[config.mk]
export PLATFORM = ihp-sg13g2
export DESIGN_NAME = dense_piso
export DESIGN_NICKNAME = d
export VERILOG_FILES = /design/src/rtl/dense_piso.sv
export SDC_FILE = /design/constraint.sdc
export NUM_CORES = 1
export LEC_CHECK = 0
export BUFFER_PORTS_ARGS = -buffer_cell sg13g2_buf_2
export CORE_AREA = 22 22 85 88
export DETAILED_ROUTE_END_ITERATION = 16
export DIE_AREA = 0 0 107 110
export GPL_ROUTABILITY_DRIVEN = 0
export SYNTH_ARGS = -nofsm -noshare
export SYNTH_HDL_FRONTEND = slang
export SYNTH_SLANG_ARGS = --single-unit
[constraint.sdc]
create_clock -name clock -period 1.7 [get_ports clock]
set_clock_uncertainty 0.05 [all_clocks]
set_input_delay 0.17 -clock clock [delete_from_list [all_inputs] [get_ports clock]]
set_output_delay 0.17 -clock clock [all_outputs]
set_load 0.02 [all_outputs]
[src/rtl/dense_piso.sv]
// Parallel-in/serial-out window unloader: accepts NUM_SR_ROWS x P_SR_DEPTH bytes at once, emits them byte 0 first.
// Optional shift_last output is enabled by defining DENSE_PISO_LAST_EN.
`timescale 1ns/1ps

module dense_piso #(
   parameter int P_SR_DEPTH  = -1,
   parameter int NUM_SR_ROWS = -1,
   localparam int N          = P_SR_DEPTH * NUM_SR_ROWS,
   localparam int CNT_W      = (N > 1) ? $clog2(N) : 1
) (
   input  logic           clock,
   input  logic           reset,
   input  logic [8*N-1:0] p_window_in,
   input  logic           load_valid,
   output logic           load_ready,
   output logic [7:0]     shift_out,
   output logic           shift_valid,
`ifdef DENSE_PISO_LAST_EN
   output logic           shift_last,
`endif
   input  logic           shift_ready
);

   typedef enum logic {IDLE, SHIFT} state_t;

   localparam logic [CNT_W-1:0] LAST = CNT_W'(N - 1);

   state_t           state;
   logic [CNT_W-1:0] cnt;
   logic [8*N-1:0]   sr;
   logic             is_last;
   logic             load_fire;

   assign is_last     = (cnt == LAST);
   assign load_ready  = ~reset & ((state == IDLE) | ((state == SHIFT) & is_last & shift_ready));
   assign load_fire   = load_valid & load_ready;
   assign shift_valid = (state == SHIFT);
   assign shift_out   = sr[7:0];

`ifdef DENSE_PISO_LAST_EN
   assign shift_last  = shift_valid & is_last;
`endif

   // A logical right shift rather than a {8'h00, sr[8N-1:8]} slice keeps N==1 legal.
   always_ff @(posedge clock or posedge reset) begin
      if (reset) begin
         state <= IDLE;
         cnt   <= '0;
         sr    <= '0;
      end else begin
         // NOTE: state registers use non-blocking assignments so every branch sees pre-edge values.
         case (state)
            IDLE: begin
               if (load_fire) begin
                  sr    <= p_window_in;
                  cnt   <= '0;
                  state <= SHIFT;
               end
            end
            SHIFT: begin
               if (shift_ready) begin
                  if (!is_last) begin
                     sr  <= sr >> 8;
                     cnt <= cnt + 1'b1;
                  end else if (load_fire) begin
                     sr  <= p_window_in;
                     cnt <= '0;
                  end else begin
                     sr    <= sr >> 8;
                     cnt   <= '0;
                     state <= IDLE;
                  end
               end
            end
            default: state <= IDLE;
         endcase
      end
   end

endmodule

==> run summary, run 1 <==
Largest delay share family, worst path = flip-flops
routed wl Metal4 = 39 um
filler instances = 301
largest net degree at the start of global routing = 9
site row count = 17
core area = 4041 sq um
Worst EP required = 1.48 ns
first-pass GRT wire length = 3110 um
WL Metal2 = 1060 um
TAP cells = 0
1st-pass router iterations = 4
mapped cell area = 838.3 sq um
post-synthesis sequential area ratio = 52.61%
critical path launch point type = flip-flop
endpoints failing setup = 0
relative slew slack = 93.06%
Synth warnings = 1
Worst Setup EP = load_ready
clock latency on the worst-skew pair = 0.16 ns
RR Endpoint = shift_out[4]$_DFFE_PP0P_
DR WL/cell = 25.17 um
hold buffer count at CTS = 0
FF-to-FF path depth = 3
Clock Tree Root = buf_2
Slew Limit Fails = 0
critical path capture point type = primary output
critical path's largest stage delay = 0.27 ns
Pwr Density = 483.1 nW/um^2
Ports = 22
Synth cell types = 14
dpl hpwl = 1631 um
die area = 11770 sq um
Final Hold Vio Count = 0
CP Class = flip-flop to primary output
Initial Util = 20.75%
DRT iter0 DRCs = 23
final wirelength = 1938 um
Remaining Overflow, GRT = 0
Setup Total Neg Slack = 0 ns
worst hold path type = primary input to flip-flop
crit-path cells = nor2b_2 > nor2_1 > buf_2
Nets = 90
crit path DAT = 0.80 ns
Critical Path Start = shift_valid$_DFF_PP0_
initial antenna violation count = 0
die width = 107 um
Clock Pin Slew Worst Setup and Hold Paths = 0.06 ns
hold path depth = 3
worst-margin pin slew = 0.1740 ns
DR vias = 408
DRC errors left = 0
slowest CP cell = dfrbpq_1
dpl cell area = 1020 sq um
CTS tree = done
RSZ-0062 raised after global routing = no
Routed Antenna Nets = 0
Final Power = 508.4 uW
maximum clock rate = 978.0 MHz
post-CTS setup buffers = 0
Via density = 5.299
critical path depth = 3
worst r2r src = shift_valid$_DFF_PP0_
Port Buffers = 21
clock sinks = 9
status = complete, no violations
Max FO, Critical Path = 8
Tot GR Track Use = 2.579%
post-CTS sizing = 0
final non-filler cell area = 1052 sq um
vias in the first global route = 477
share of cells above drive strength 1 = 37.66%
max-fanout violation count = 0
WP buf/inv = 1
Post-Syn Instances = 51
net count after synthesis = 63
die height = 110 um
Max-cap violations = 0
area delta synth->final = 25.54%
synthesized flop and latch total = 9
Synth Area per Inst = 16.44 sq um
routed wl Metal3 = 838 um
Num CTS Buffers = 3
most common cell after layout, fill and taps aside = buf_2
Tcrit/Tclk final = 60.15%
# diodes = 0
Final min period = 1.022 ns
LEAKAGE = 0.1872 uW
Clock Path Buffers = 2
commonest cells after routing, fill and taps aside = buf_2 (24), nand3_1 (16), dfrbpq_1 (9)
H-tree depth = 1
flop-to-flop setup slack = 0.85 ns
Peak VDD IR = 1.752 mV
## power breakdown
part / internal [uW] / switching, uW
Sequential: 319 / 11.6
Combinational: 42.2 / 51.6
Clock: 36.8 / 47.0
Total: 398 / 110
## through the flow
step | utilization [%] | cells | hold slack (ns) | worst slack, ns
final | 26.04 | 77 | 0.1169 | 0.6775
after global routing | 26.04 | 77 | 0.1202 | 0.5922
after CTS | 26.04 | 77 | 0.1176 | 0.6575
after detailed placement | 25.24 | 73 | 0.2436 | 0.8015
after global placement | 25.24 | 73 | 0.2397 | 0.8378
after floorplan | - | 51 | 0.2188 | 0.8941
## metal layers
layer	global-route usage, %	share of wire (%)	up-vias
Metal2	6.781	55	168
Metal4	0	2.0	0
Metal1	-	-	236
Metal5	0	0	-
Metal3	3.854	43	4
## worst min-delay path by stage
stage	from	endpoint	slack, ns
after floorplan	p_window_in[1]	shift_out[1]$_DFFE_PP0P_	0.22
after global placement	shift_out[2]$_DFFE_PP0P_	shift_out[2]$_DFFE_PP0P_	0.24
after detailed placement	shift_out[2]$_DFFE_PP0P_	shift_out[2]$_DFFE_PP0P_	0.24
after CTS	p_window_in[2]	shift_out[2]$_DFFE_PP0P_	0.12
after global routing	p_window_in[2]	shift_out[2]$_DFFE_PP0P_	0.12
final	p_window_in[2]	shift_out[2]$_DFFE_PP0P_	0.12
## sequential cells by signal, indices dropped and copies added (netlist names)
register     cells
shift_out        8
shift_valid      1
## tightest hold or removal path: stages
cell and delay (ns):
buf_2 0.06, nand3_1 0.03, o21ai_1 0.04
## cells by family after synthesis
logic type | share of synthesized area [%]
buffers and inverters | 6.928
DFF | 52.61
AOI/OAI and AO/OA | 11.24
and+or+nand+nor | 29.23
## area by class of cell
class	instances	area [sq um]	share of cell area, %
repair buffers	23	205.0	19.48
flip-flops and latches	9	440.9	41.90
multi-input cells	35	339.3	32.24
clock buffers	3	27.22	2.586
inverters	6	34.47	3.276
clock inverters	1	5.443	0.5172
## cell usage after synthesis
cell type / number / area share, %
nand3_1: 16 / 17
dfrbpq_1: 9 / 53
inv_1: 5 / 3.2
a22oi_1: 4 / 5.2
nor2b_1: 4 / 4.3
o21ai_1: 4 / 4.3
nor2b_2: 2 / 3.0
a21oi_2: 1 / 1.7
buf_8: 1 / 2.8
inv_2: 1 / 0.87
nand2_1: 1 / 0.87
nand2b_1: 1 / 1.1
nand2b_2: 1 / 1.7
nor2_1: 1 / 0.87
Power figures use the tool's default switching activity.
==> run 2: changes to the inputs <==
clock period = 0.9 ns   (was 1.7 ns; I/O delays follow)
==> run 2 against run 1 <==
  * Wire length grew 4.5%
  * Worst hold slack lost 0.075 ns
  * Setup slack lost 0.59 ns
  * Sequential cell count is the same
  * Die area is the same
  * Via count grew 9.6%
  * Clock power grew 94%
  * First-iteration DRC count shrank 30%
  * Combinational power grew 99%
  * Global-route usage shrank 0.090 points
  * Non-clock buffer count grew 5
  * Critical path type unchanged
  * Critical endpoint unchanged
==> run summary, run 2 (same netlist as run 1, synthesis figures left out) <==
Initial Util = 20.75% (unchanged)
Clock Pin Slew Worst Setup and Hold Paths = 0.06 ns (about the same)
Ports = 22 (unchanged)
fin cells = 82 (+6.5%)
Max-cap violations = 0 (unchanged)
largest net degree at the start of global routing = 9 (unchanged)
Port Buffers = 21 (unchanged)
initial antenna violation count = 0 (unchanged)
DRC errors left = 0 (unchanged)
critical path launch point type = flip-flop
Nets = 95 (+5.6%)
Remaining Overflow, GRT = 0 (unchanged)
Pwr Density = 890.1 nW/um^2 (+84%)
setup slack at placement = 0.1183 ns (-0.6833 ns)
worst hold path type = primary input to flip-flop
vias in the first global route = 456 (-4.4%)
DR vias = 447 (+9.6%)
Worst EP required = 0.76 ns (-0.72 ns)
routed wl Metal3 = 836 um (-0.24%)
status = complete, no violations
die height = 110 um (unchanged)
crit path DAT = 0.68 ns (-0.12 ns)
LEAKAGE = 0.1875 uW (+0.17%)
Max FO, Critical Path = 5 (-3)
first-pass GRT wire length = 2995 um (-3.7%)
critical path capture point type = primary output
DRT iter0 DRCs = 16 (-30%)
TAP cells = 0 (unchanged)
maximum clock rate = 1226 MHz
CTS tree = done
DR WL/cell = 24.71 um (-1.8%)
most common cell after layout, fill and taps aside = buf_2
die width = 107 um (unchanged)
site row count = 17 (unchanged)
area delta synth->final = 30.30%
clock sinks = 9 (unchanged)
Routed Antenna Nets = 0 (unchanged)
Clock Path Buffers = 2 (unchanged)
Clock Tree Root = buf_2
Final Hold Vio Count = 0 (unchanged)
Num CTS Buffers = 3 (unchanged)
Slew Limit Fails = 0 (unchanged)
H-tree depth = 1 (unchanged)
Setup Total Neg Slack = 0 ns (unchanged)
commonest cells after routing, fill and taps aside = buf_2 (26), nand3_1 (16), dfrbpq_1 (9)
Tot GR Track Use = 2.489% (-0.090 points)
relative slew slack = 95.20% (+2.1 points)
Peak VDD IR = 5.741 mV (+230%)
die area = 11770 sq um (unchanged)
core area = 4041 sq um (unchanged)
Tcrit/Tclk final = 90.65%
CP Class = flip-flop to primary output
final wirelength = 2026 um (+4.5%)
worst-margin pin slew = 0.1205 ns (-0.05349 ns)
Final min period = 0.8159 ns
clock latency on the worst-skew pair = 0.16 ns (about the same)
max-fanout violation count = 0 (unchanged)
filler instances = 287 (-4.7%)
routed wl Metal4 = 26 um (-33%)
endpoints failing setup = 0 (unchanged)
WL Metal2 = 1163 um (+9.7%)
Inst Count DP = 74 (+1.4%)
1st-pass router iterations = 3 (-1)
dpl hpwl = 1672 um (+2.5%)
RSZ-0062 raised after global routing = no
# diodes = 0 (unchanged)
hold buffer count at CTS = 0 (unchanged)
final worst slack = 0.08413 ns (-0.5934 ns)
share of cells above drive strength 1 = 37.80% (+0.14 points)
max FFs per register = 8 (unchanged)
Via density = 5.451 (+2.9%)
-- run 2: layout make-up --
type	instances	area, sq um	area share [%]
flip-flops and latches	9	440.9	40.37
multi-input cells	35	339.3	31.06
clock buffers	3	27.22	2.492
inverters	6	34.47	3.156
clock inverters	1	5.443	0.4983
repair buffers	28	244.9	22.43
-- run 2: worst paths after layout --
kind / slack, ns / start / cells past startpoint / to
worst max-delay path: 0.08 / shift_valid$_DFF_PP0_ / 3 / load_ready
worst min-delay path: 0.04 / p_window_in[7] / 3 / shift_out[7]$_DFFE_PP0P_
worst max register to register: 0.11 / shift_valid$_DFF_PP0_ / 4 / shift_out[1]$_DFFE_PP0P_
worst min register to register: 0.26 / shift_out[7]$_DFFE_PP0P_ / 2 / shift_out[7]$_DFFE_PP0P_
max in group asynchronous: 0.50 / reset / 3 / shift_out[4]$_DFFE_PP0P_
min in group asynchronous: 0.11 / reset / 2 / shift_out[0]$_DFFE_PP0P_
-- run 2: critical path: stages (launching register included) --
cell and delay [ns]:
dfrbpq_1 0.22, nor2b_2 0.15, nor2_1 0.05, buf_2 0.10
-- run 2: power breakdown --
| part | switching (uW) | internal, uW |
|---|---|---|
| Combinational | 102 | 85.0 |
| Clock | 93.0 | 69.7 |
| Sequential | 20.4 | 602 |
-- run 2: timing repair --
| item | CTS | global route |
|---|---|---|
| hold endpoints to repair | 0 | 0 |
| setup buffers | 0 | 4 |
| resized for setup | 0 | 0 |
| setup endpoints to repair | 0 | 1 |
-- run 2: through the flow --
step / power, uW / cell area [sq um] / hold slack (ns) / utilization [%]
2_1_floorplan: 734.9 / 838.3 / 0.1388 / -
3_3_place_gp: 816.9 / 1031 / 0.2095 / 25.51
3_5_place_dp: 818.7 / 1031 / 0.2138 / 25.51
4_1_cts: 974.8 / 1063 / 0.03880 / 26.31
5_1_grt: 1015 / 1092 / 0.03382 / 27.03
6_report: 972.2 / 1092 / 0.04165 / 27.03
-- run 2: routing by layer --
layer,global-route usage [%],part of all wire [%]
Metal4,0,1.3
Metal2,6.863,57
Metal5,0,0
Metal3,3.471,41
==> run 3: changes to the inputs <==
ABC_AREA = 1   (was not set)
CTS_BUF_LIST = sg13g2_buf_16   (was not set)
==> run 3 against run 2 <==
  * Maximum frequency rose by 2.0%
  * Critical path depth rose by 3
  * First-iteration DRC count fell by 44%
  * Critical path type is now flip-flop to flip-flop
  * Final area fell by 2.8%
  * Worst hold slack improved by 0.047 ns
  * Sequential share of layout area rose by 1.2 points
  * Critical endpoint is now shift_out[6]$_DFFE_PP0P_
==> run summary, run 3 <==
largest net degree at the start of global routing = 9 (unchanged)
Clock Tree Root = buf_16
# diodes = 0 (unchanged)
flop-to-flop setup slack = 0.1 ns (about the same)
crit path DAT = 0.75 ns (+0.07 ns)
filler instances = 289 (+0.70%)
post-synthesis sequential area ratio = 61.68% (+9.1 points)
WL Metal2 = 866 um (-26%)
Remaining Overflow, GRT = 0 (unchanged)
Synth Area per Inst = 16.62 sq um (+1.1%)
share of cells above drive strength 1 = 38.03% (+0.22 points)
crit-path cells = nand2_2 > nand3_1 > buf_1 > inv_4 > nand2_1 > nand2_1
Final Power = 1387 uW (+43%)
Port Buffers = 21 (unchanged)
CTS tree = done
relative slew slack = 92.09% (-3.1 points)
area share of the largest cell type after synthesis = 61.68% (+9.1 points)
synthesized flop and latch total = 9 (unchanged)
fin cells = 71 (-13%)
Nets = 84 (-12%)
Via density = 4.986 (-8.5%)
site row count = 17 (unchanged)
top_reg_cell synth = dfrbpq_1
die area = 11770 sq um (unchanged)
routed wl Metal3 = 828 um (-0.96%)
Max-cap violations = 0 (unchanged)
synth top area cells = dfrbpq_1 (62%), nand2_1 (18%), nand3_1 (11%), buf_4 (2.0%), inv_1 (1.5%)
maximum clock rate = 1250 MHz (+2.0%)
Clock Pin Slew Worst Setup and Hold Paths = 0.02 ns (-0.04 ns)
RR Endpoint = shift_out[6]$_DFFE_PP0P_
post-synthesis simple-gate area fraction = 32.23% (+3.0 points)
slowest CP cell = dfrbpq_1
Ports = 22 (unchanged)
CP Class = flip-flop to flip-flop
Clock Path Buffers = 2 (unchanged)
Final min period = 0.8001 ns (-0.01574 ns)
net count after synthesis = 55 (-13%)
max-fanout violation count = 0 (unchanged)
Synth cell types = 9 (-5)
dpl hpwl = 1458 um (-13%)
first-pass GRT wire length = 2448 um (-18%)
Setup Total Neg Slack = 0 ns (unchanged)
mapped cell area = 714.9 sq um (-15%)
LEAKAGE = 0.1913 uW (+2.0%)
die width = 107 um (unchanged)
WHS = 0.08889 ns (+0.04723 ns)
Initial Util = 17.69% (-3.1 points)
Slew Limit Fails = 0 (unchanged)
clock latency on the worst-skew pair = 0.12 ns (-0.04 ns)
Post-Syn Instances = 43 (-16%)
Tcrit/Tclk final = 88.90% (-1.7 points)
DRT iter0 DRCs = 9 (-7)
Peak VDD IR = 5.533 mV (-3.6%)
most common cell after layout, fill and taps aside = buf_2
commonest cells after routing, fill and taps aside = buf_2 (21), nand2_1 (18), nand3_1 (9), dfrbpq_1 (9), buf_1 (4)
TAP cells = 0 (unchanged)
worst r2r src = shift_valid$_DFF_PP0_
H-tree depth = 1 (unchanged)
critical path capture point type = flip-flop
largest family of logic cells by synthesized area = simple AND/OR/NAND/NOR gates
endpoints failing setup = 0 (unchanged)
count leader, synth = nand2_1
Num CTS Buffers = 3 (unchanged)
Worst EP required = 0.85 ns (+0.09 ns)
initial antenna violation count = 0 (unchanged)
clock sinks = 9 (unchanged)
core area = 4041 sq um (unchanged)
post-CTS sizing = 0 (unchanged)
DR WL/cell = 24.00 um (-2.9%)
complex-gate fraction of the synthesized area = 0% (-11 points)
routed wl Metal4 = 9 um (-65%)
post-synthesis mux area share = 0% (unchanged)
hold buffer count at CTS = 0 (unchanged)
most frequent CP cell = nand2_1
worst hold path type = primary input to flip-flop
Synth warnings = 1 (unchanged)
Final Hold Vio Count = 0 (unchanged)
area delta synth->final = 48.48%
1st-pass router iterations = 3 (unchanged)
critical path launch point type = flip-flop
Worst Hold End = shift_out[2]$_DFFE_PP0P_
worst-margin pin slew = 0.1985 ns (+0.07799 ns)
Worst Min Path Start = p_window_in[2]
DRC errors left = 0 (unchanged)
fraction of synthesized cell area in xor and xnor cells = 0% (unchanged)
post-CTS setup buffers = 0 (unchanged)
hold path depth = 3 (unchanged)
Max FO, Critical Path = 8 (+3)
DR vias = 354 (-21%)
Inst Count DP = 67 (-9.5%)
max FFs per register = 8 (unchanged)
Yosys top cell by area = dfrbpq_1
Tot GR Track Use = 2.139% (-0.35 points)
Commonest cells post-synth = nand2_1 (18), dfrbpq_1 (9), nand3_1 (9)
Pwr Density = 1307 nW/um^2 (+47%)
die height = 110 um (unchanged)
RSZ-0062 raised after global routing = no
final wirelength = 1704 um (-16%)
critical path's largest stage delay = 0.20 ns (-0.02 ns)
Routed Antenna Nets = 0 (unchanged)
status = complete, no violations
vias in the first global route = 369 (-19%)
FF-to-FF path depth = 6 (+2)
run 3: logic make-up after synthesis:
group / count (synthesis)
and+or+nand+nor: 29
DFF: 9
buffers and inverters: 5
run 3: power by group:
part           switching (uW)  total, uW  internal (uW)
logic                    83.1        143           59.9
clock network             132        619            487
registers                18.1        625            607
run 3: how the worst max path moves through the flow:
stage / from / endpoint / cells after the start / slack (ns)
after floorplan: shift_valid$_DFF_PP0_ / shift_out[0]$_DFFE_PP0P_ / 6 / 0.14
after global placement: shift_valid$_DFF_PP0_ / shift_out[0]$_DFFE_PP0P_ / 6 / 0.15
after detailed placement: shift_valid$_DFF_PP0_ / shift_out[6]$_DFFE_PP0P_ / 6 / 0.10
after CTS: shift_valid$_DFF_PP0_ / shift_out[6]$_DFFE_PP0P_ / 6 / 0.09
after global routing: shift_valid$_DFF_PP0_ / shift_out[4]$_DFFE_PP0P_ / 6 / 0.006
final: shift_valid$_DFF_PP0_ / shift_out[6]$_DFFE_PP0P_ / 6 / 0.1
run 3: area by class of cell:
class,instances,area (sq um),share of cell area (%)
clock buffer,3,136.1,12.82
multi-input combinational,29,230.4,21.71
timing repair buffer,25,219.5,20.68
inverter,4,29.03,2.735
sequential,9,440.9,41.54
clock inverter,1,5.443,0.5128
run 3: critical path, delay by kind of cell, from the launching register on:
| family | cells | cell delay [ns] |
|---|---|---|
| buf+inv | 2 | 0.22 |
| flops | 1 | 0.20 |
| simple gates | 4 | 0.21 |
run 3: routing by layer:
metal   part of all wire, %  GRT usage [%]
Metal5                    0              0
Metal2                   51          5.147
Metal4                 0.53              0
Metal3                   49          3.567
run 3: stage by stage:
stage | util (%) | instance area, sq um | setup WS (ns)
2_1_floorplan | - | 714.9 | 0.1414
3_3_place_gp | 22.77 | 919.9 | 0.1457
3_5_place_dp | 22.77 | 919.9 | 0.1032
4_1_cts | 26.27 | 1061 | 0.09485
5_1_grt | 26.27 | 1061 | 0.006358
6_report | 26.27 | 1061 | 0.09987
